File: src/rtl/decode_pkg.sv
// Shared decode definitions: opcode and FSM state encodings, instruction field positions,
// and the combinational opcode classifier used by the decode FSM.
package decode_pkg;

   typedef enum logic [3:0] {
      OP_NOP  = 4'h0,
      OP_ADD  = 4'h1,
      OP_SUB  = 4'h2,
      OP_AND  = 4'h3,
      OP_OR   = 4'h4,
      OP_XOR  = 4'h5,
      OP_SHL  = 4'h6,
      OP_SHR  = 4'h7,
      OP_LDI  = 4'h8,
      OP_ADDI = 4'h9,
      OP_HALT = 4'hF
   } opcode_e;

   typedef enum logic [2:0] {
      ST_IDLE   = 3'd0,
      ST_FETCH  = 3'd1,
      ST_DECODE = 3'd2,
      ST_ISSUE  = 3'd3,
      ST_HALT   = 3'd4
   } state_e;

   localparam int OPC_HI = 15;
   localparam int OPC_LO = 12;
   localparam int RD_HI  = 11;
   localparam int RD_LO  = 8;
   localparam int RS1_HI = 7;
   localparam int RS1_LO = 4;
   localparam int RS2_HI = 3;
   localparam int RS2_LO = 0;
   localparam int IMM_HI = 7;
   localparam int IMM_LO = 0;

   typedef struct packed {
      logic writes_rd;
      logic uses_imm;
      logic illegal;
   } dec_t;

   // Codes A..E are unassigned; everything from ADD through ADDI writes rd.
   function automatic dec_t decode_op(input logic [3:0] op);
      dec_t d;
      d.writes_rd = (op >= OP_ADD) && (op <= OP_ADDI);
      d.uses_imm  = (op == OP_LDI) || (op == OP_ADDI);
      d.illegal   = (op > OP_ADDI) && (op < OP_HALT);
      return d;
   endfunction

endpackage

File: src/rtl/decode_unit_if.sv
// Fetch/decode/issue bundle between the decode unit (slave) and its surroundings (master).
interface decode_unit_if #(parameter int CNT_W = 16) ();
   logic             start;
   logic             en_pc;
   logic [15:0]      instruction;
   logic             out_valid;
   logic             out_ready;
   logic [3:0]       opcode;
   logic [3:0]       rd;
   logic [3:0]       rs1;
   logic [3:0]       rs2;
   logic [7:0]       imm8;
   logic             uses_imm;
   logic             writes_rd;
   logic             halted;
   logic             illegal;
   logic [CNT_W-1:0] instr_count;

   modport master (
      output start, instruction, out_ready,
      input  en_pc, out_valid, opcode, rd, rs1, rs2, imm8,
             uses_imm, writes_rd, halted, illegal, instr_count
   );

   modport slave (
      input  start, instruction, out_ready,
      output en_pc, out_valid, opcode, rd, rs1, rs2, imm8,
             uses_imm, writes_rd, halted, illegal, instr_count
   );
endinterface

File: src/rtl/decode_unit.sv
// Instruction decode FSM: fetch -> decode -> issue with valid/ready hold in ISSUE; first
// out_valid three cycles after start, one instruction per three cycles at full throughput.
module decode_unit
   import decode_pkg::*;
#(
   parameter int CNT_W = 16
) (
   input  logic       clk,
   input  logic       reset,
   decode_unit_if.slave bus
);

   state_e           state;
   state_e           state_nxt;
   logic [3:0]       op_in;
   dec_t             dec_in;
   logic             count_inc;

   logic [3:0]       opcode_q;
   logic [3:0]       rd_q;
   logic [3:0]       rs1_q;
   logic [3:0]       rs2_q;
   logic [7:0]       imm8_q;
   logic             uses_imm_q;
   logic             writes_rd_q;
   logic             halted_q;
   logic             illegal_q;
   logic [CNT_W-1:0] count_q;

   assign op_in  = bus.instruction[OPC_HI:OPC_LO];
   assign dec_in = decode_op(op_in);

   always_comb begin
      state_nxt = state;
      case (state)
         ST_IDLE:   if (bus.start) state_nxt = ST_FETCH;
         ST_FETCH:  state_nxt = ST_DECODE;
         ST_DECODE: begin
            if (dec_in.illegal || op_in == OP_HALT) state_nxt = ST_HALT;
            else if (op_in == OP_NOP)               state_nxt = ST_FETCH;
            else                                    state_nxt = ST_ISSUE;
         end
         ST_ISSUE:  if (bus.out_ready) state_nxt = ST_FETCH;
         ST_HALT:   state_nxt = ST_HALT;
         default:   state_nxt = ST_IDLE;
      endcase
   end

   always_ff @(posedge clk or posedge reset) begin
      if (reset) state <= ST_IDLE;
      else       state <= state_nxt;
   end

   always_ff @(posedge clk or posedge reset) begin
      if (reset) begin
         opcode_q    <= '0;
         rd_q        <= '0;
         rs1_q       <= '0;
         rs2_q       <= '0;
         imm8_q      <= '0;
         uses_imm_q  <= 1'b0;
         writes_rd_q <= 1'b0;
         halted_q    <= 1'b0;
         illegal_q   <= 1'b0;
      end else if (state == ST_DECODE) begin
         opcode_q    <= op_in;
         rd_q        <= bus.instruction[RD_HI:RD_LO];
         rs1_q       <= bus.instruction[RS1_HI:RS1_LO];
         rs2_q       <= bus.instruction[RS2_HI:RS2_LO];
         imm8_q      <= bus.instruction[IMM_HI:IMM_LO];
         uses_imm_q  <= dec_in.uses_imm;
         writes_rd_q <= dec_in.writes_rd;
         if (op_in == OP_HALT) halted_q  <= 1'b1;
         if (dec_in.illegal)   illegal_q <= 1'b1;
      end
   end

   // Retirement: issue handshake, NOP dropping out of decode, or HALT entry; illegal never retires.
   assign count_inc = (state == ST_ISSUE && bus.out_ready) ||
                      (state == ST_DECODE && (op_in == OP_NOP || op_in == OP_HALT));

   always_ff @(posedge clk or posedge reset) begin
      if (reset)                                       count_q <= '0;
      else if (count_inc && count_q != {CNT_W{1'b1}})  count_q <= count_q + CNT_W'(1);
   end

   assign bus.en_pc       = (state == ST_FETCH);
   assign bus.out_valid   = (state == ST_ISSUE);
   assign bus.opcode      = opcode_q;
   assign bus.rd          = rd_q;
   assign bus.rs1         = rs1_q;
   assign bus.rs2         = rs2_q;
   assign bus.imm8        = imm8_q;
   assign bus.uses_imm    = uses_imm_q;
   assign bus.writes_rd   = writes_rd_q;
   assign bus.halted      = halted_q;
   assign bus.illegal     = illegal_q;
   assign bus.instr_count = count_q;

endmodule

File: src/flat_wrapper.sv
// flat-port wrapper written by rule: the top's interface ports become plain ports
module decode_unit_flat import decode_pkg::*;
#(
   parameter int CNT_W = 16
)
  (clk, reset, bus_start, bus_instruction, bus_out_ready, bus_en_pc, bus_out_valid, bus_opcode, bus_rd, bus_rs1, bus_rs2, bus_imm8, bus_uses_imm, bus_writes_rd, bus_halted, bus_illegal, bus_instr_count);
  decode_unit_if #(.CNT_W(CNT_W)) bus_i ();
  input  logic clk;
  input  logic reset;
  input wire logic [$bits(bus_i.start)-1:0] bus_start;
  input wire logic [$bits(bus_i.instruction)-1:0] bus_instruction;
  input wire logic [$bits(bus_i.out_ready)-1:0] bus_out_ready;
  output wire logic [$bits(bus_i.en_pc)-1:0] bus_en_pc;
  output wire logic [$bits(bus_i.out_valid)-1:0] bus_out_valid;
  output wire logic [$bits(bus_i.opcode)-1:0] bus_opcode;
  output wire logic [$bits(bus_i.rd)-1:0] bus_rd;
  output wire logic [$bits(bus_i.rs1)-1:0] bus_rs1;
  output wire logic [$bits(bus_i.rs2)-1:0] bus_rs2;
  output wire logic [$bits(bus_i.imm8)-1:0] bus_imm8;
  output wire logic [$bits(bus_i.uses_imm)-1:0] bus_uses_imm;
  output wire logic [$bits(bus_i.writes_rd)-1:0] bus_writes_rd;
  output wire logic [$bits(bus_i.halted)-1:0] bus_halted;
  output wire logic [$bits(bus_i.illegal)-1:0] bus_illegal;
  output wire logic [$bits(bus_i.instr_count)-1:0] bus_instr_count;
  assign bus_i.start = bus_start;
  assign bus_i.instruction = bus_instruction;
  assign bus_i.out_ready = bus_out_ready;
  assign bus_en_pc = bus_i.en_pc;
  assign bus_out_valid = bus_i.out_valid;
  assign bus_opcode = bus_i.opcode;
  assign bus_rd = bus_i.rd;
  assign bus_rs1 = bus_i.rs1;
  assign bus_rs2 = bus_i.rs2;
  assign bus_imm8 = bus_i.imm8;
  assign bus_uses_imm = bus_i.uses_imm;
  assign bus_writes_rd = bus_i.writes_rd;
  assign bus_halted = bus_i.halted;
  assign bus_illegal = bus_i.illegal;
  assign bus_instr_count = bus_i.instr_count;
  decode_unit #(.CNT_W(CNT_W)) u_core (.clk(clk), .reset(reset), .bus(bus_i));
endmodule
File: config.mk
export PLATFORM = ihp-sg13g2
export DESIGN_NAME = decode_unit_flat
export DESIGN_NICKNAME = d
export VERILOG_FILES = /design/src/rtl/decode_pkg.sv /design/src/rtl/decode_unit_if.sv /design/src/rtl/decode_unit.sv /design/src/flat_wrapper.sv
export SDC_FILE = /design/constraint.sdc
export NUM_CORES = 1
export LEC_CHECK = 0
export BUFFER_PORTS_ARGS = -buffer_cell sg13g2_buf_2
export CORE_MARGIN = 25
export CORE_UTILIZATION = 36
export DETAILED_ROUTE_END_ITERATION = 8
export PLACE_DENSITY = 0.67
export SETUP_SLACK_MARGIN = 0.05
export SYNTH_ARGS = -nofsm -noshare
export SYNTH_HDL_FRONTEND = slang
export SYNTH_SLANG_ARGS = --single-unit
File: constraint.sdc
create_clock -name clk -period 1.2 [get_ports clk]
set_input_delay 0.06 -clock clk [delete_from_list [all_inputs] [get_ports clk]]
set_output_delay 0.06 -clock clk [all_outputs]
set_load 0.1 [all_outputs]
==> results of run 1 <==
==> final timing paths <==
check / start / slack (ps) / depth (start not counted) / to
setup / recovery: u_core.bus.instr_count[2] / 80 / 6 / u_core.bus.instr_count[13]
hold / removal: bus_start / 30 / 3 / u_core.state[0]
setup reg to reg: u_core.bus.instr_count[2] / 80 / 6 / u_core.bus.instr_count[13]
hold reg to reg: u_core.bus.illegal / 290 / 1 / u_core.bus.illegal
max in group asynchronous: reset / 770 / 3 / u_core.bus.rd[2]
min in group asynchronous: reset / 140 / 2 / u_core.state[1]
==> cells in the mapped netlist <==
master,number
dfrbpq_1,39
mux2_1,18
buf_1,11
nor2_1,10
xnor2_1,10
nand2_1,8
nand4_1,8
nand3_1,7
inv_1,5
nor2b_1,4
a22oi_1,3
and2_1,3
and4_1,3
nor3_1,3
a21oi_1,2
nor4_2,2
o21ai_1,2
xor2_1,2
a21o_1,1
a221oi_1,1
and3_1,1
and4_2,1
nand2b_1,1
or4_1,1
==> timing repair <==
item	CTS	global route
pin swaps	1	4
hold buffers	0	0
setup endpoints to repair	3	11
setup buffers	3	5
gates resized for setup	0	4
==> worst max-delay path: stages (launching register included) <==
cell and delay (ps):
dfrbpq_2 190, and4_2 190, nand4_1 140, nor4_2 110, buf_2 140, nand4_1 120
xnor2_1 110
==> per-stage QoR <==
step	worst slack, ps	total power [W]	TNS [ps]
after global placement	51.0	0.00581	0
after global routing	-9.18	0.00667	-9.69
after CTS	51.0	0.00645	0
after detailed placement	18.3	0.00583	0
final	75.9	0.00642	0
after floorplan	-223	0.00513	-1210
==> final cells by class <==
cell class | count | area [um2] | share of cell area, %
sequential | 39 | 1940 | 47.4
inverter | 5 | 27.2 | 0.665
multi-input combinational | 91 | 1120 | 27.4
clock buffer | 13 | 160 | 3.90
clock inverter | 1 | 5.44 | 0.133
timing repair buffer | 94 | 838 | 20.5
==> state kept, by name (all words and copies together) (netlist names) <==
register and flops:
u_core.bus.uses_imm 1, u_core.bus.illegal 1, u_core.bus.opcode 4, u_core.bus.rd 4, u_core.bus.halted 1, u_core.state 3, u_core.bus.imm8 8, u_core.bus.instr_count 16
u_core.bus.writes_rd 1
==> report_power, final <==
group          total (W)  internal (W)  switching, W
registers        0.00254       0.00239      0.000154
logic            0.00327      0.000798       0.00247
clock network   0.000606      0.000314      0.000291
total            0.00642       0.00350       0.00291
==> cells in the final DEF, fill, tap and decap left out, types with 6 or more instances in the layout <==
cell	n
inv_1	6
dfrbpq_2	16
nor2_1	10
buf_4	9
buf_2	68
nand4_1	8
buf_1	28
nand3_1	7
dfrbpq_1	23
mux2_1	18
nand2_1	7
xnor2_1	10
==> metal layers <==
metal / vias to the layer above / GRT usage (%)
Metal5: - / 0
Metal4: 0 / 0
Metal3: 15 / 7.71
Metal2: 616 / 10.0
Metal1: 731 / -
==> cells by family (layout without fill, tap and decap cells) <==
group           after synthesis  after routing  synth area share [%]
compound gates                9              9                  3.07
xor+xnor                     12             12                  5.57
buf+inv                      16            113                  3.42
flops                        39             39                  61.1
mux                          18             18                  10.4
simple gates                 52             52                  16.4
==> impl_metrics.toml, run 1 <==
[outcome]
status = "finished clean"

[routing]
route.metal4.wl_um = 85
ant_nets = 0
num_vias = 1362
drc = 0
drt-wirelength-per-cell_um = 27.0
wl_metal2_mm = 3.22
drt_wl_total_mm = 6.57
via_per_inst = 5.60
wl_metal3_mm = 3.26
drtIter0Drc = 102
drt_pre_antenna_iters = 4
dr.max_layer_used = "Metal4"

[timing]
skew_ps = 9.27
period_share_pct = 93.7
max_freq_mhz = 890
max_slew_margin_pct = 90.2
holdWs_ps = 25.9
drv_fanout = 0
maxSlewViolCount = 0
hold_viol = 0
period_needed_ps = 1120
final-setup-viol-count = 0
worst_slew_pin_slew_ps = 245
rsz0062_at_grt = "yes"

[flow_run]
drv_cap = 0

[floorplan]
die_w_um = 143
die_h_um = 143
die-area_um2 = 20500
initial_utilization_pct = 37.2
core_um2 = 8400
tap_cells = 0
ios = 66
placementRows = 24

[synthesis]
synth_top_area_share_pct = 61.1
netlist_area_um2 = 3130
seq_area_frac_synth_pct = 61.1
yosysTopAreaCell = "dfrbpq_1"
ys_warn_count = 1
syn_inst = 146
synth.area.top_cells = "dfrbpq_1 (61%), mux2_1 (10%), xnor2_1 (4.6%)"
yosysUniqueCellTypes = 24
syn_area_per_cell_um2 = 21.4
synth_nets = 166
ys_ff_latch = 39

[cts]
numCtsBuffers = 9
clk_latency_ps = 230
cts_max_level = 3
root_buffer = "buf_4"
clk_pin_slew_ps = 50
clockBufferDepth = 2
cts_sinks = 39
tritoncts = "built"

[hold_path]
hold_path_class = "in -> reg"

[finish]
layout-drive-gt1-share_pct = 41.6
num-nets-final = 260
finalNonFillerCells = 243
fillers = 485
syn2layout_area_growth_pct = 30.9
fin_area_um2 = 4090
n_antenna_cell = 0
final_core_util_pct = 48.7

[grt]
grt.overflow.total = 0
grt_start_max_net_pins = 9
grt_first_pass_wirelength_mm = 9.50
antenna_found_initial = 0
gr-usage-all-layers_pct = 4.37
grt_pass1_vias = 1425

[setup_path]
critPathArrivalTime_ps = 1230
path_class = "reg -> reg"
startpoint_type = "register"
cp_data_required_time_ps = 1300
worst_setup_path_end_kind = "register"
crit_fanout = 8

[pwr]
power_density_nw_per_um2 = 1570
vdd_drop_max_mv = 12.9
leakage_nw = 293

[placed_design]
placed_cells = 221
place_area_um2 = 3860
io_buffers = 65
dpl.hpwl_mm = 5.26
gp_congestion = 0.549
No activity file was read; power rests on OpenSTA's default activity.
==> run 2, diff against run 1 <==
Settings changed: ABC_AREA set to 1.
==> run 2 against run 1 <==
Compared with the run above: the run now ends with setup timing unresolved; first-iteration DRC count fell by 28%; wire length rose by 8.5%; worst hold slack got worse by 11 ps; maximum frequency fell by 20%; flip-flop and latch count did not move; setup slack got worse by 290 ps.
==> impl_metrics.toml, run 2 <==
[timing]
drv_fanout = 0
period_share_pct = 118
max_slew_margin_pct = 91.1
maxSlewViolCount = 0
max_freq_mhz = 709
skew_ps = 7.96
hold_viol = 0
fin_ws_ps = -210
rsz0062_at_grt = "yes"
period_needed_ps = 1410
final-setup-viol-count = 16
fin_tns_setup_ps = -2500
worst_slew_pin_slew_ps = 223

[setup_path]
worst_setup_path_end_kind = "register"
cpPeakStageDelay_ps = 190
r2r_slack_ps = -210
startpoint_type = "register"
critPathArrivalTime_ps = 1520
cp_data_required_time_ps = 1310
cp_slowest_cell = "dfrbpq_2"
crit_top_cell = "nor3_2"
crit_family = "simple AND/OR/NAND/NOR gates"
crit_fanout = 3
path_class = "reg -> reg"
crit_buf_inv = 1
worstPathCellList = "nand2_2 > nor3_2 > nand4_1 > nor3_2 > nand3_1 > nor3_2 > buf_2 > nand3_1 > nor3_2 > nor2b_1"

[cts]
cts_sinks = 39
cts_max_level = 3
clk_pin_slew_ps = 40
clockBufferDepth = 2
clk_latency_ps = 220
root_buffer = "buf_4"
tritoncts = "built"
numCtsBuffers = 9

[placed_design]
gp_congestion = 0.531
io_buffers = 65
dpl.hpwl_mm = 5.65

[routing]
drt_pre_antenna_iters = 4
via_per_inst = 5.13
num_vias = 1499
drtIter0Drc = 73
drc = 0
ant_nets = 0
drt_wl_total_mm = 7.12
wl_metal3_mm = 3.12
drt-wirelength-per-cell_um = 24.4
wl_metal2_mm = 3.93
route.metal4.wl_um = 70

[finish]
syn2layout_area_growth_pct = 35.3
final_core_util_pct = 51.4
final_cell_mix = "buf_2 (75), buf_1 (35), dfrbpq_1 (35)"
num-nets-final = 307
layout-drive-gt1-share_pct = 39.7
largest_register_ffs = 16
n_antenna_cell = 0
multi_input_area_um2 = 1180
fillers = 507
regArea_um2 = 1920
final_common_cell = "buf_2"

[pwr]
power.net_switching_w = 0.00287
pwr-share-comb_pct = 50.2
leakage_nw = 283
vdd_drop_max_mv = 7.43
switching_share_pct = 45.7
clockPowerShare_pct = 10.1
seq_power_share_pct = 39.7
power_w = 0.00628
intPower_w = 0.00341
power_density_nw_per_um2 = 1420

[floorplan]
initial_utilization_pct = 38.0
tap_cells = 0
die-area_um2 = 21100
placementRows = 24
core_um2 = 8580
die_w_um = 145
die_h_um = 145
ios = 66

[synthesis]
ys_warn_count = 1
synth_nets = 198
yosysTopAreaCell = "dfrbpq_1"
yosysUniqueCellTypes = 24
netlist_area_um2 = 3260
synth_most_common_cell = "dfrbpq_1"
synth_top_area_share_pct = 58.6
synth_flop_cell = "dfrbpq_1"
ys_ff_latch = 39
yosys-top-cells-count = "dfrbpq_1 (39), inv_1 (21), o21ai_1 (19), nand2_1 (17), mux2_1 (12)"
synth.area.top_cells = "dfrbpq_1 (59%), mux2_1 (6.7%), o21ai_1 (5.3%)"
syn_inst = 178
seq_area_frac_synth_pct = 58.6
syn_area_per_cell_um2 = 18.3

[grt]
antenna_found_initial = 0
grt_first_pass_wirelength_mm = 10.8
gr-usage-all-layers_pct = 4.63
grt_start_max_net_pins = 9
grt_pass1_vias = 1613
grt.overflow.total = 0

[hold_path]
hold_path_class = "in -> reg"

[flow_run]
drv_cap = 0

[outcome]
violations = "setup timing"
status = "complete, but fails checks"
## run 2: path summary, 6_finish.rpt
check                                                   to  cells past startpoint                  startpoint
worst max register to register  u_core.bus.instr_count[14]                     10   u_core.bus.instr_count[0]
worst max-delay path            u_core.bus.instr_count[14]                     10   u_core.bus.instr_count[0]
worst min register to register  u_core.bus.instr_count[12]                      1  u_core.bus.instr_count[12]
worst min-delay path                   u_core.bus.uses_imm                      3         bus_instruction[15]
max in group asynchronous        u_core.bus.instr_count[2]                      4                       reset
min in group asynchronous               u_core.bus.imm8[3]                      2                       reset
## run 2: power by group through the flow
stage	Combinational, W	Sequential (W)	Clock (W)
5_1_grt	0.00330	0.00253	0.000701
3_3_place_gp	0.00310	0.00250	0
6_report	0.00315	0.00250	0.000635
2_1_floorplan	0.00121	0.00379	0
3_5_place_dp	0.00313	0.00251	0
4_1_cts	0.00318	0.00250	0.000657
## run 2: per-stage QoR
step                      std cells  instance area [um2]  hold WS (ps)  setup WS, ps
after floorplan                 178                 3270           141          -560
after global placement          267                 4050           220         -86.4
after detailed placement        267                 4050           222          -204
after CTS                       294                 4400          1.94          -188
after global routing            292                 4410          7.00          -336
final                           292                 4410          14.9          -210
## run 2: timing repair
item,in CTS,in global routing
hold buffers,2,0
resized for setup,18,7
setup buffers,9,1
pin swaps,1,2
endpoints found under the setup margin,24,30
endpoints found under the hold margin,2,0
## run 2: cell type report
type | instances | area share (%)
Inverter | 22 | 2.80
Sequential cell | 39 | 43.5
Clock buffer | 15 | 3.95
Timing Repair Buffer | 110 | 22.9
Clock inverter | 1 | 0.123
Multi-Input combinational cell | 105 | 26.8
## run 2: kinds of logic (layout without fill, tap and decap cells)
kind of cell    Yosys count  after routing  synth area share, %
simple gates             56             56                 15.3
flops                    39             39                 58.6
buf+inv                  34            148                 7.40
compound gates           27             27                 7.57
mux                      12             12                 6.68
xor+xnor                 10             10                 4.45
## run 2: worst min-delay path: cells and delay by family
kind,cells,cell delay [ps]
compound gates,1,40
simple gates,1,40
buf+inv,1,60
## run 2: metal layers
layer | share of wire (%) | vias up | global-route usage, %
Metal5 | 0 | - | 0
Metal4 | 0.98 | 0 | 0
Metal3 | 44 | 16 | 7.31
Metal2 | 55 | 652 | 11.7
Metal1 | - | 831 | -
